File: src/rtl/pa_core_exu_div_pipe.sv
// pa_core_exu_div_pipe: iterative restoring divider (DIV/DIVU/REM/REMU), 1 or 2 quotient bits per cycle.
// Optional trivial-operand fast path compiled in with `define PA_DIV_FAST_PATH_EN.
module pa_core_exu_div_pipe #(
   parameter int DATA_WIDTH     = 32,
   parameter int REG_ADDR_WIDTH = 5,
   parameter int BITS_PER_CYCLE = 1
) (
   input  logic                      clk_i,
   input  logic                      rst_n_i,
   input  logic                      req_vld_i,
   output logic                      req_rdy_o,
   input  logic [DATA_WIDTH-1:0]     data1_i,
   input  logic [DATA_WIDTH-1:0]     data2_i,
   input  logic [1:0]                op_i,
   input  logic [REG_ADDR_WIDTH-1:0] reg_waddr_i,
   input  logic                      flush_i,
   output logic                      busy_o,
   output logic                      rsp_vld_o,
   input  logic                      rsp_rdy_i,
   output logic [DATA_WIDTH-1:0]     data_o,
   output logic [REG_ADDR_WIDTH-1:0] reg_waddr_o
);
   localparam int W  = DATA_WIDTH;
   localparam int N  = W / BITS_PER_CYCLE;
   localparam int CW = $clog2(N);
   localparam logic [W-1:0] MIN = {1'b1, {(W-1){1'b0}}};

   typedef enum logic [1:0] {IDLE, CALC, DONE} state_t;

   state_t                    r_state;
   logic [2*W:0]              r_pr;
   logic [W-1:0]              r_dsr;
   logic [CW-1:0]             r_cnt;
   logic                      r_q_neg;
   logic                      r_r_neg;
   logic                      r_ovf;
   logic [1:0]                r_op;
   logic [REG_ADDR_WIDTH-1:0] r_waddr;
   logic [W-1:0]              r_data;

   logic          w_signed;
   logic          w_s1;
   logic          w_s2;
   logic [W-1:0]  w_abs1;
   logic [W-1:0]  w_abs2;
   logic          w_ovf;
   logic          w_fast;
   logic [W-1:0]  w_fast_res;
   logic [2*W:0]  w_pr;
   logic [W+1:0]  w_diff;
   logic [W-1:0]  w_sel;
   logic          w_neg;
   logic [W-1:0]  w_fix;
   logic [W-1:0]  w_res;

   assign w_signed = ~op_i[0];
   assign w_s1     = w_signed & data1_i[W-1];
   assign w_s2     = w_signed & data2_i[W-1];
   assign w_abs1   = w_s1 ? -data1_i : data1_i;
   assign w_abs2   = w_s2 ? -data2_i : data2_i;
   assign w_ovf    = w_signed & (data1_i == MIN) & (&data2_i);

`ifdef PA_DIV_FAST_PATH_EN
   logic w_div0;
   assign w_div0     = data2_i == '0;
   assign w_fast     = w_div0 | w_ovf | (w_abs2 > w_abs1);
   assign w_fast_res = w_div0 ? (op_i[1] ? data1_i : '1) :
                       w_ovf  ? (op_i[1] ? '0 : MIN) :
                                (op_i[1] ? data1_i : '0);
`else
   assign w_fast     = 1'b0;
   assign w_fast_res = '0;
`endif

   // BITS_PER_CYCLE restoring shift/trial-subtract steps on the partial remainder
   always_comb begin
      w_pr   = r_pr;
      w_diff = '0;
      for (int k = 0; k < BITS_PER_CYCLE; k++) begin
         w_pr   = w_pr << 1;
         w_diff = {1'b0, w_pr[2*W:W]} - {2'b00, r_dsr};
         if (!w_diff[W+1]) w_pr = {w_diff[W:0], w_pr[W-1:1], 1'b1};
      end
   end

   // divide-by-zero remainder (= raw dividend) falls out of the iteration plus sign fixup;
   // only its quotient and the signed-overflow case need the override
   assign w_sel = r_op[1] ? w_pr[2*W-1:W] : w_pr[W-1:0];
   assign w_neg = r_op[1] ? r_r_neg : r_q_neg;
   assign w_fix = w_neg ? -w_sel : w_sel;
   assign w_res = (r_dsr == '0 && !r_op[1]) ? '1 :
                  r_ovf ? (r_op[1] ? '0 : MIN) : w_fix;

   assign req_rdy_o   = (r_state == IDLE) & ~flush_i;
   assign busy_o      = r_state != IDLE;
   assign rsp_vld_o   = r_state == DONE;
   assign data_o      = r_data;
   assign reg_waddr_o = rsp_vld_o ? r_waddr : '0;

   // control FSM with operand latch, iteration and result register; flush beats accept and consume
   always_ff @(posedge clk_i or negedge rst_n_i) begin
      if (!rst_n_i) begin
         r_state <= IDLE;
         r_pr    <= '0;
         r_dsr   <= '0;
         r_cnt   <= '0;
         r_q_neg <= 1'b0;
         r_r_neg <= 1'b0;
         r_ovf   <= 1'b0;
         r_op    <= '0;
         r_waddr <= '0;
         r_data  <= '0;
      end else if (flush_i) begin
         r_state <= IDLE;
         r_data  <= '0;
      end else begin
         case (r_state)
            IDLE: if (req_vld_i) begin
               r_pr    <= {{(W+1){1'b0}}, w_abs1};
               r_dsr   <= w_abs2;
               r_cnt   <= '0;
               r_q_neg <= w_s1 ^ w_s2;
               r_r_neg <= w_s1;
               r_ovf   <= w_ovf;
               r_op    <= op_i;
               r_waddr <= reg_waddr_i;
               r_state <= w_fast ? DONE : CALC;
               if (w_fast) r_data <= w_fast_res;
            end
            CALC: begin
               r_pr  <= w_pr;
               r_cnt <= r_cnt + 1'b1;
               if (r_cnt == CW'(N-1)) begin
                  r_state <= DONE;
                  r_data  <= w_res;
               end
            end
            DONE: if (rsp_rdy_i) r_state <= IDLE;
            default: r_state <= IDLE;
         endcase
      end
   end
endmodule

File: config.mk
export PLATFORM = asap7
export DESIGN_NAME = pa_core_exu_div_pipe
export DESIGN_NICKNAME = d
export VERILOG_FILES = /design/src/rtl/pa_core_exu_div_pipe.sv
export SDC_FILE = /design/constraint.sdc
export NUM_CORES = 1
export LEC_CHECK = 0
export BUFFER_PORTS_ARGS = -buffer_cell BUFx2_ASAP7_75t_R
export CAP_MARGIN = 20
export CORE_MARGIN = 1.5
export CORE_UTILIZATION = 60
export CORNER = TC
export DETAILED_ROUTE_END_ITERATION = 10
export PLACE_DENSITY = 0.81
export SETUP_SLACK_MARGIN = 40.0
export SKIP_CTS_REPAIR_TIMING = 1
export SLEW_MARGIN = 25
export SYNTH_ARGS = -nofsm -noshare
export SYNTH_HDL_FRONTEND = slang
export SYNTH_SLANG_ARGS = --single-unit
File: constraint.sdc
# times in ps, capacitances in fF
create_clock -name clk_i -period 1050 [get_ports clk_i]
set_input_delay 210 -clock clk_i [delete_from_list [all_inputs] [get_ports clk_i]]
set_output_delay 210 -clock clk_i [all_outputs]
set_load 5 [all_outputs]
==> results of run 1 <==
[synth_stat cells, drive strengths merged, types with 11 or more instances]
library cell / number
AND2: 114
AND3: 58
AND4: 27
AND5: 15
AO21: 110
AO22: 31
AO221: 25
AO31: 12
AO32: 28
AOI21: 40
AOI211: 11
BUF: 92
DFFASRHQN: 144
INV: 107
NAND2: 86
NOR2: 28
OA21: 83
OA211: 58
OA31: 11
OAI21: 39
OAI22: 13
OR2: 38
OR3: 84
XNOR2: 116
XOR2: 27
[worst paths after layout]
kind                                             from                     end  slack, ps  depth (start not counted)
max in group asynchronous                     rst_n_i  r_state[1]$_DFFE_PN0P_        749                          3
worst max-delay path            r_dsr[16]$_DFFE_PN0P_  data_o[31]$_DFFE_PN0P_        295                         14
worst max register to register  r_dsr[16]$_DFFE_PN0P_  data_o[31]$_DFFE_PN0P_        295                         14
worst min-delay path              r_pr[4]$_DFFE_PN0P_     r_pr[4]$_DFFE_PN0P_         57                          1
worst min register to register    r_pr[4]$_DFFE_PN0P_     r_pr[4]$_DFFE_PN0P_         57                          1
min in group asynchronous                     rst_n_i   r_dsr[26]$_DFFE_PN0P_        129                          1
[worst max-delay path, cell delays in order (launching register included)]
cell,delay [ps]
DFFASRHQNx1,87
XNOR2x2,55
AND4x1,31
AND3x1,24
AND2x2,21
AO222x2,59
OAI21x1,111
AND2x2,78
OA31x2,55
AND2x2,25
AND3x1,33
AND4x1,46
AND5x1,44
OR5x1,21
AO221x1,24
[registers in the layout (all words and copies together) (netlist names)]
register / flops
r_ovf: 1
r_waddr: 5
r_cnt: 5
r_pr: 64
data_o: 32
r_op: 1
r_q_neg: 1
r_r_neg: 1
r_dsr: 32
r_state: 2
[cell type report]
type / count / area share [%]
tie: 144 / 2.970
sequential: 144 / 25.74
tap: 130 / 1.787
clock inverter: 15 / 1.588
clock buffer: 17 / 1.588
timing repair buffer: 126 / 4.668
inverter: 107 / 2.207
multi-input combinational: 1113 / 59.46
[cell families after synthesis]
family	after synthesis	synth area share [%]
simple gates	482	23.08
flops	144	28.41
buf+inv	199	5.942
xor+xnor	143	11.95
compound gates	479	29.94
fa+ha+maj	9	0.6526
other cells	1	0.02277
[metal layers]
| layer | wire length, um | vias up |
|---|---|---|
| M3 | 2255 | 1193 |
| M4 | 575 | 110 |
| M7 | 0 | - |
| M2 | 1629 | 8305 |
| M6 | 3 | 0 |
| M5 | 130 | 5 |
| M1 | - | 5487 |
[where the power goes]
part | leakage, nW | switching (mW) | total [mW] | internal, mW
registers | 23.7 | 0.0467 | 0.208 | 0.162
logic | 126 | 0.228 | 0.458 | 0.230
clock network | 7.22 | 0.0821 | 0.159 | 0.0769
total | 157 | 0.357 | 0.825 | 0.468
[through the flow]
stage / area (um2) / util, % / total power [mW]
4_1_cts: 211.4 / 67.38 / 0.8182
6_report: 212.1 / 67.61 / 0.8253
3_3_place_gp: 204.6 / 65.23 / 0.6545
3_5_place_dp: 204.6 / 65.23 / 0.6599
2_1_floorplan: 198.4 / - / 0.6034
5_1_grt: 212.1 / 67.61 / 0.8483
==> impl_metrics.py, run 1 <==
metrics = {
    "status": {
        "outcome": "completed",
    },
    "clocking": {
        "insertion_delay_ps": 92,
        "cts_tree": "done",
        "clockRootBuffer": "BUFx4",
        "numCtsBuffers": 17,
        "cts_max_level": 4,
        "cts.sinks": 144,
        "clk_path_buf_depth": 2,
        "cts.reportedPaths.clkPinSlew_ps": 20,
    },
    "timing": {
        "hold_viol": 0,
        "rsz0062_at_grt": "false",
        "timing.final.ws_setup_ps": 294.6,
        "worstMarginPinSlew_ps": 231.1,
        "slew-limit-headroom_pct": 27.77,
        "period_minus_slack_ps": 755.4,
        "timing.hold.ws_ps": 56.76,
        "skew_ps": 10.54,
        "fin_crit_sh_pct": 71.95,
        "timing.fmax_mhz": 1324,
        "setup_viol": 0,
        "finalSetupTns_ps": 0,
        "slew_viol_final": 0,
    },
    "placed_design": {
        "hpwlAfterDp_mm": 3.485,
        "dpl_worst_slack_ps": 227.2,
        "gp_congestion": 0.6086,
        "io_buffers": 115,
        "numPlacedInstances": 1761,
    },
    "synth": {
        "synth_warnings": 1,
        "yosys.area.top_type": "DFFASRHQNx1",
        "avgSynthCellArea_um2": 0.1319,
        "synth_area_leaders": "DFFASRHQNx1 (28%), XNOR2x2 (9.5%), AND2x2 (5.2%)",
        "synth.top_cell.area_share_pct": 28.41,
        "syn_inst": 1457,
        "netlist_area_um2": 192.1,
        "ys_ff_latch": 144,
        "ys_seq_area_share_pct": 28.41,
        "synth-async-reset-ratio_pct": 100.0,
        "synth.distinct_cells": 40,
        "synth_ff_type": "DFFASRHQNx1",
    },
    "cells_and_area": {
        "regArea_um2": 54.59,
        "area_growth_pct": 10.39,
        "multi_input_area_um2": 126.1,
        "nNetsFinal": 1730,
        "n_antenna_cell": 0,
        "fillers": 1683,
        "instances_no_fill": 1796,
        "drive_above_1_share_pct": 38.24,
        "final_cell_mix": "DFFASRHQNx1 (144), TIEHIx1 (144), AND2x2 (114), XNOR2x2 (114), BUFx2 (114)",
    },
    "detailed_routing": {
        "first_pass_iters": 6,
        "routed_wirelength_mm": 4.593,
        "viasPerCell": 8.408,
        "ant_nets": 0,
        "via_count": 15100,
        "wire_per_inst_um": 2.557,
        "drtIter0Drc": 552,
        "drc": 0,
    },
    "global_routing": {
        "m3_usage_pct": 25.18,
        "overflow": 0,
        "grt_max_degree": 85,
        "grt_pass1_wl_mm": 7.000,
        "grt_pass1_vias": 13260,
        "gr-usage-all-layers_pct": 12.45,
        "use_m4_pct": 2.869,
        "use_m2_pct": 29.82,
        "top_usage_layer": "M2",
    },
    "worst_setup_path": {
        "critPathLaunchType": "register",
        "crit_path_end_kind": "register",
        "worstPathRequired_ps": 1118,
        "critical_path_arrival_ps": 824,
        "path_max_fanout": 30,
        "critPathKind": "reg -> reg",
    },
    "die": {
        "fp.dieH_um": 20.89,
        "die_w_um": 20.89,
        "rows": 65,
        "core-area_um2": 313.7,
        "ios": 116,
        "dieArea_um2": 436.6,
        "start_util_pct": 61.25,
    },
    "run": {
        "cap_violations": 0,
    },
    "power": {
        "p_leak_nw": 157.1,
        "pwr_density_cell_nw_per_um2": 3891,
        "peakVddDrop_v": 0.001426,
    },
    "worst_hold_path": {
        "hp-class": "reg -> reg",
    },
}
Note: power is estimated with default switching activity, not from simulation.
==> run 2, diff against run 1 <==
==> constraint.sdc (replaced) <==
# times in ps, capacitances in fF
create_clock -name clk_i -period 726 [get_ports clk_i]
set_input_delay 145.2 -clock clk_i [delete_from_list [all_inputs] [get_ports clk_i]]
set_output_delay 145.2 -clock clk_i [all_outputs]
set_load 5 [all_outputs]
==> run 2 against run 1 <==
Effect of this change:
- maximum frequency up 13%
- combinational power up 50%
- utilization up 0.31 points
- setup slack worse by 240 ps
- via count up 0.99%
- sequential share of layout area down 0.12 points
- non-clock buffer count up 24
- count of clock-buffer cells in the layout up 5
- clock skew down 4.4 ps
- register-to-register slack worse by 240 ps
- flip-flop and latch count unchanged
- sequential power up 41%
==> impl_metrics.py, run 2 (synthesis gave the netlist of run 1 again) <==
metrics = {
    "cells_and_area": {
        "area_growth_pct": 10.90,
        "n_antenna_cell": 0,
        "nNetsFinal": 1755,
        "design_area_um2": 213.1,
        "regMostFlops": "r_pr",
        "final_cell_mix": "DFFASRHQNx1 (144), TIEHIx1 (144), BUFx2 (115)",
        "fillers": 1674,
        "largest_register_ffs": 64,
        "drive_above_1_share_pct": 39.15,
    },
    "worst_setup_path": {
        "critPathLaunchType": "register",
        "rr_worst_depth": 14,
        "crit_path_end_kind": "register",
        "worstPathRequired_ps": 793,
        "critical_path_arrival_ps": 737,
        "critPathKind": "reg -> reg",
        "path_max_fanout": 24,
    },
    "die": {
        "start_util_pct": 61.25,
        "die_w_um": 20.89,
        "fp.dieH_um": 20.89,
        "core-area_um2": 313.7,
        "ios": 116,
        "dieArea_um2": 436.6,
        "rows": 65,
    },
    "timing": {
        "skew_ps": 6.146,
        "period_minus_slack_ps": 669.7,
        "slew_viol_final": 0,
        "rsz0062_at_grt": "false",
        "worstMarginPinSlew_ps": 226.3,
        "fin_crit_sh_pct": 92.25,
        "timing.final.ws_setup_ps": 56.29,
        "hold_viol": 0,
        "slew-limit-headroom_pct": 29.29,
        "setup_viol": 0,
        "timing.fmax_mhz": 1493,
    },
    "placed_design": {
        "hpwlAfterDp_mm": 3.569,
        "dpl_worst_slack_ps": -0.9741,
        "io_buffers": 115,
        "placed_area_um2": 207.2,
        "gp_congestion": 0.6228,
    },
    "clocking": {
        "cts_tree": "done",
        "clk_path_buf_depth": 2,
        "cts.reportedPaths.clkPinSlew_ps": 17,
        "numCtsBuffers": 17,
        "insertion_delay_ps": 89,
        "cts.sinks": 144,
        "cts_max_level": 4,
        "clockRootBuffer": "BUFx4",
    },
    "status": {
        "outcome": "completed",
    },
    "detailed_routing": {
        "drc": 0,
        "drtIter0Drc": 432,
        "via_count": 15250,
        "ant_nets": 0,
        "wire_per_inst_um": 2.538,
        "first_pass_iters": 4,
        "viasPerCell": 8.374,
        "routed_wirelength_mm": 4.621,
    },
    "global_routing": {
        "grt_max_degree": 90,
        "gr-usage-all-layers_pct": 12.49,
        "grt_pass1_wl_mm": 6.995,
        "grt_pass1_vias": 13130,
        "overflow": 0,
    },
    "power": {
        "peakVddDrop_v": 0.002130,
        "pwr_density_cell_nw_per_um2": 5655,
        "total_power_mw": 1.205,
        "p_leak_nw": 161.6,
    },
    "worst_hold_path": {
        "hp-class": "reg -> reg",
        "hold_depth": 1,
    },
    "run": {
        "cap_violations": 0,
    },
}
==> run 2: changes by cell type in the layout (fill, tap and decap cells not counted), moves of 2 or more <==
cell and change:
BUFx3 +22, CKINVDCx6p67 -4, BUFx8 +3, CKINVDCx5p33 -3, INVx6 +2
==> run 2: report_power, final <==
part	internal, mW	leakage, nW	switching (mW)
Sequential	0.234	23.7	0.0598
Clock	0.124	7.25	0.102
Combinational	0.343	131	0.342
Total	0.701	162	0.504
==> run 2: final cells by class <==
class                           instances  area, um2  share of cell area [%]
Clock inverter                         10     0.9331                  0.4379
Sequential cell                       144      54.59                   25.62
Inverter                              107      4.680                   2.197
Clock buffer                           22      4.170                   1.957
Tap cell                              130      3.791                   1.779
Multi-Input combinational cell       1114      126.2                   59.23
Tie cell                              144      6.299                   2.956
Timing Repair Buffer                  150      12.41                   5.823
==> run 2: worst paths after layout <==
kind | start | end | slack (ps)
worst min-delay path | data_o[8]$_DFFE_PN0P_ | data_o[8]$_DFFE_PN0P_ | 58
worst min register to register | data_o[8]$_DFFE_PN0P_ | data_o[8]$_DFFE_PN0P_ | 58
min in group asynchronous | rst_n_i | r_dsr[28]$_DFFE_PN0P_ | 74
worst max-delay path | r_pr[43]$_DFFE_PN0P_ | data_o[31]$_DFFE_PN0P_ | 56
worst max register to register | r_pr[43]$_DFFE_PN0P_ | data_o[31]$_DFFE_PN0P_ | 56
max in group asynchronous | rst_n_i | r_r_neg$_DFFE_PN0P_ | 467
==> run 2: critical path, stage by stage, from the launching register on <==
cell and delay [ps]:
DFFASRHQNx1 81, XNOR2x2 49, AND2x2 29, AO32x1 43
AO222x2 64, OAI21x1 42, BUFx6f 40, AO32x1 36
OR4x1 40, AND3x1 37, AND3x1 36, AND4x1 47
AND5x1 45, OR5x1 22, AO221x1 24
==> run 2: routing by layer <==
metal | vias to the layer above | track usage [%] | routed length (um)
M7 | - | 0 | 0
M6 | 0 | 0 | 7
M5 | 7 | 2.119 | 99
M4 | 103 | 3.965 | 645
M3 | 1312 | 25.46 | 2270
M2 | 8288 | 29.20 | 1600
M1 | 5539 | - | -
==> run 2: stage by stage <==
| step | hold slack (ps) | instances | utilization (%) | setup TNS (ps) |
|---|---|---|---|---|
| floorplan | 53.46 | 1600 | - | 0 |
| global placement | 57.07 | 1782 | 65.86 | 0 |
| detailed placement | 58.77 | 1784 | 66.04 | -0.9741 |
| CTS | 58.28 | 1816 | 67.67 | 0 |
| global route | 59.97 | 1821 | 67.92 | 0 |
| finish | 57.97 | 1821 | 67.92 | 0 |
==> run 3, diff against run 2 <==
--- a/config.mk
+++ b/config.mk
@@ -7,11 +7,13 @@
 export LEC_CHECK = 0
 export BUFFER_PORTS_ARGS = -buffer_cell BUFx2_ASAP7_75t_R
 export CAP_MARGIN = 20
+export CELL_PAD_IN_SITES_DETAIL_PLACEMENT = 1
+export CELL_PAD_IN_SITES_GLOBAL_PLACEMENT = 1
 export CORE_MARGIN = 1.5
-export CORE_UTILIZATION = 60
+export CORE_UTILIZATION = 53
 export CORNER = TC
 export DETAILED_ROUTE_END_ITERATION = 10
-export PLACE_DENSITY = 0.81
+export PLACE_DENSITY_LB_ADDON = 0.1
 export SETUP_SLACK_MARGIN = 40.0
 export SKIP_CTS_REPAIR_TIMING = 1
 export SLEW_MARGIN = 25
==> constraint.sdc (replaced) <==
# times in ps, capacitances in fF
create_clock -name clk_i -period 830 [get_ports clk_i]
set_input_delay 166 -clock clk_i [delete_from_list [all_inputs] [get_ports clk_i]]
set_output_delay 166 -clock clk_i [all_outputs]
set_load 5 [all_outputs]
==> run 3 against run 2 <==
Effect of this change:
- hold slack worse by 0.94 ps
- clock power down 14%
- register-to-register slack better by 68 ps
- sequential power down 10%
- global-route usage up 0.16 points
- cell area down 1.1%
- wire length up 10%
- utilization down 9.3 points
- first-iteration DRC count down 8.8%
==> impl_metrics.py, run 3 (synthesis gave the netlist of run 1 again) <==
metrics = {
    "clocking": {
        "cts.sinks": 144,
        "insertion_delay_ps": 89,
        "cts_tree": "done",
        "clockRootBuffer": "BUFx4",
        "cts.reportedPaths.clkPinSlew_ps": 18,
        "clk_path_buf_depth": 2,
        "cts_max_level": 4,
        "numCtsBuffers": 17,
    },
    "power": {
        "combPwrFrac_pct": 56.1,
        "total_power_mw": 1.047,
        "pwr_density_cell_nw_per_um2": 4968,
        "p_leak_nw": 156.3,
        "peakVddDrop_v": 0.001743,
        "power_frac_clock_pct": 18.6,
        "p_switching_mw": 0.4462,
        "swShare_pct": 42.62,
        "p_seq_share_pct": 25.2,
        "intPower_mw": 0.6005,
    },
    "detailed_routing": {
        "wl_m4_um": 520,
        "wire_per_inst_um": 2.823,
        "routed_wirelength_mm": 5.101,
        "first_pass_iters": 4,
        "drc": 0,
        "drt-m2-wl_mm": 1.848,
        "ant_nets": 0,
        "viasPerCell": 8.303,
        "drtIter0Drc": 394,
        "wl_m3_mm": 2.598,
        "via_count": 15000,
    },
    "global_routing": {
        "overflow": 0,
        "grt_max_degree": 83,
        "use_m2_pct": 28.75,
        "use_m4_pct": 3.298,
        "top_usage_layer": "M2",
        "gr-usage-all-layers_pct": 12.64,
        "grt_pass1_vias": 13910,
        "m3_usage_pct": 26.64,
        "grt_pass1_wl_mm": 7.778,
    },
    "run": {
        "cap_violations": 0,
    },
    "cells_and_area": {
        "n_antenna_cell": 0,
        "instances_no_fill": 1807,
        "nNetsFinal": 1731,
        "drive_above_1_share_pct": 38.27,
        "area_growth_pct": 9.675,
        "largest_register_ffs": 64,
        "regMostFlops": "r_pr",
        "final_cell_mix": "DFFASRHQNx1 (144), TIEHIx1 (144), BUFx2 (116)",
    },
    "timing": {
        "slew_viol_final": 0,
        "timing.fmax_mhz": 1418,
        "period_minus_slack_ps": 705.3,
        "hold_viol": 0,
        "worstMarginPinSlew_ps": 229.7,
        "setup_viol": 0,
        "finalSetupTns_ps": 0,
        "fin_crit_sh_pct": 84.98,
        "skew_ps": 6.890,
        "rsz0062_at_grt": "false",
        "slew-limit-headroom_pct": 28.23,
    },
    "worst_setup_path": {
        "critPathKind": "reg -> reg",
        "crit_path_end_kind": "register",
        "startpoint": "r_pr[33]$_DFFE_PN0P_",
        "path_max_fanout": 28,
        "r2r_start": "r_pr[33]$_DFFE_PN0P_",
        "critical_path_arrival_ps": 785,
        "critPathLaunchType": "register",
        "worstPathRequired_ps": 910,
    },
    "die": {
        "ios": 116,
        "fp.dieH_um": 22.04,
        "rows": 70,
        "core-area_um2": 359.3,
        "dieArea_um2": 485.7,
        "die_w_um": 22.04,
        "start_util_pct": 53.48,
    },
    "worst_hold_path": {
        "hp-class": "reg -> reg",
        "min-delay-start": "r_pr[4]$_DFFE_PN0P_",
    },
    "placed_design": {
        "gp_congestion": 0.6225,
        "hpwlAfterDp_mm": 4.003,
        "numPlacedInstances": 1774,
        "io_buffers": 115,
    },
    "status": {
        "outcome": "completed",
    },
}
## run 3: worst paths after layout
kind                                                to  slack [ps]  cells after the start
worst max-delay path            data_o[16]$_DFFE_PN0P_         125                     14
worst min-delay path               r_pr[4]$_DFFE_PN0P_          57                      1
worst max register to register  data_o[16]$_DFFE_PN0P_         125                     14
worst min register to register     r_pr[4]$_DFFE_PN0P_          57                      1
max in group asynchronous        r_dsr[11]$_DFFE_PN0P_         585                      2
min in group asynchronous       data_o[13]$_DFFE_PN0P_          93                      1
## run 3: metal layers
| metal | part of all wire [%] | up-vias |
|---|---|---|
| M3 | 51 | 935 |
| M7 | 0 | - |
| M6 | 0 | 0 |
| M2 | 36 | 8466 |
| M1 | - | 5489 |
| M4 | 10 | 113 |
| M5 | 2.6 | 0 |
## run 3: worst max-delay path, cell delays in order, from the launching register on
cell         delay [ps]
DFFASRHQNx1          86
INVx1                34
NAND2x1              23
AOI211x1             38
AO22x1               40
AO222x2              61
OA21x2               69
OA211x2              48
AO221x1              44
OR3x1                40
OR5x1                74
OR3x1                41
NAND2x1              14
XNOR2x2              43
AO221x1              28
## run 3: layout make-up
type,instances,area [um2]
Multi-Input combinational cell,1113,126.1
Clock buffer,22,4.039
Clock inverter,10,1.356
Inverter,107,4.680
Timing Repair Buffer,127,9.579
Sequential cell,144,54.59
Tie cell,144,6.299
Fill cell,2610,148.5
Tap cell,140,4.082
## run 3: power by group through the flow
stage / Clock, mW / Combinational (mW) / Sequential (mW)
after floorplan: 0 / 0.518 / 0.245
after global placement: 0 / 0.576 / 0.266
after detailed placement: 0 / 0.582 / 0.267
after CTS: 0.196 / 0.584 / 0.263
after global routing: 0.203 / 0.611 / 0.267
final: 0.195 / 0.588 / 0.264
## run 3: per-stage QoR
step / hold WS (ps) / utilization [%] / setup WS, ps / area [um2]
after floorplan: 53.46 / - / 100.0 / 198.4
after global placement: 57.43 / 57.11 / 55.98 / 205.2
after detailed placement: 58.06 / 57.11 / 48.19 / 205.2
after CTS: 57.62 / 58.62 / 132.9 / 210.6
after global routing: 58.90 / 58.66 / 109.1 / 210.7
final: 57.03 / 58.66 / 124.7 / 210.7
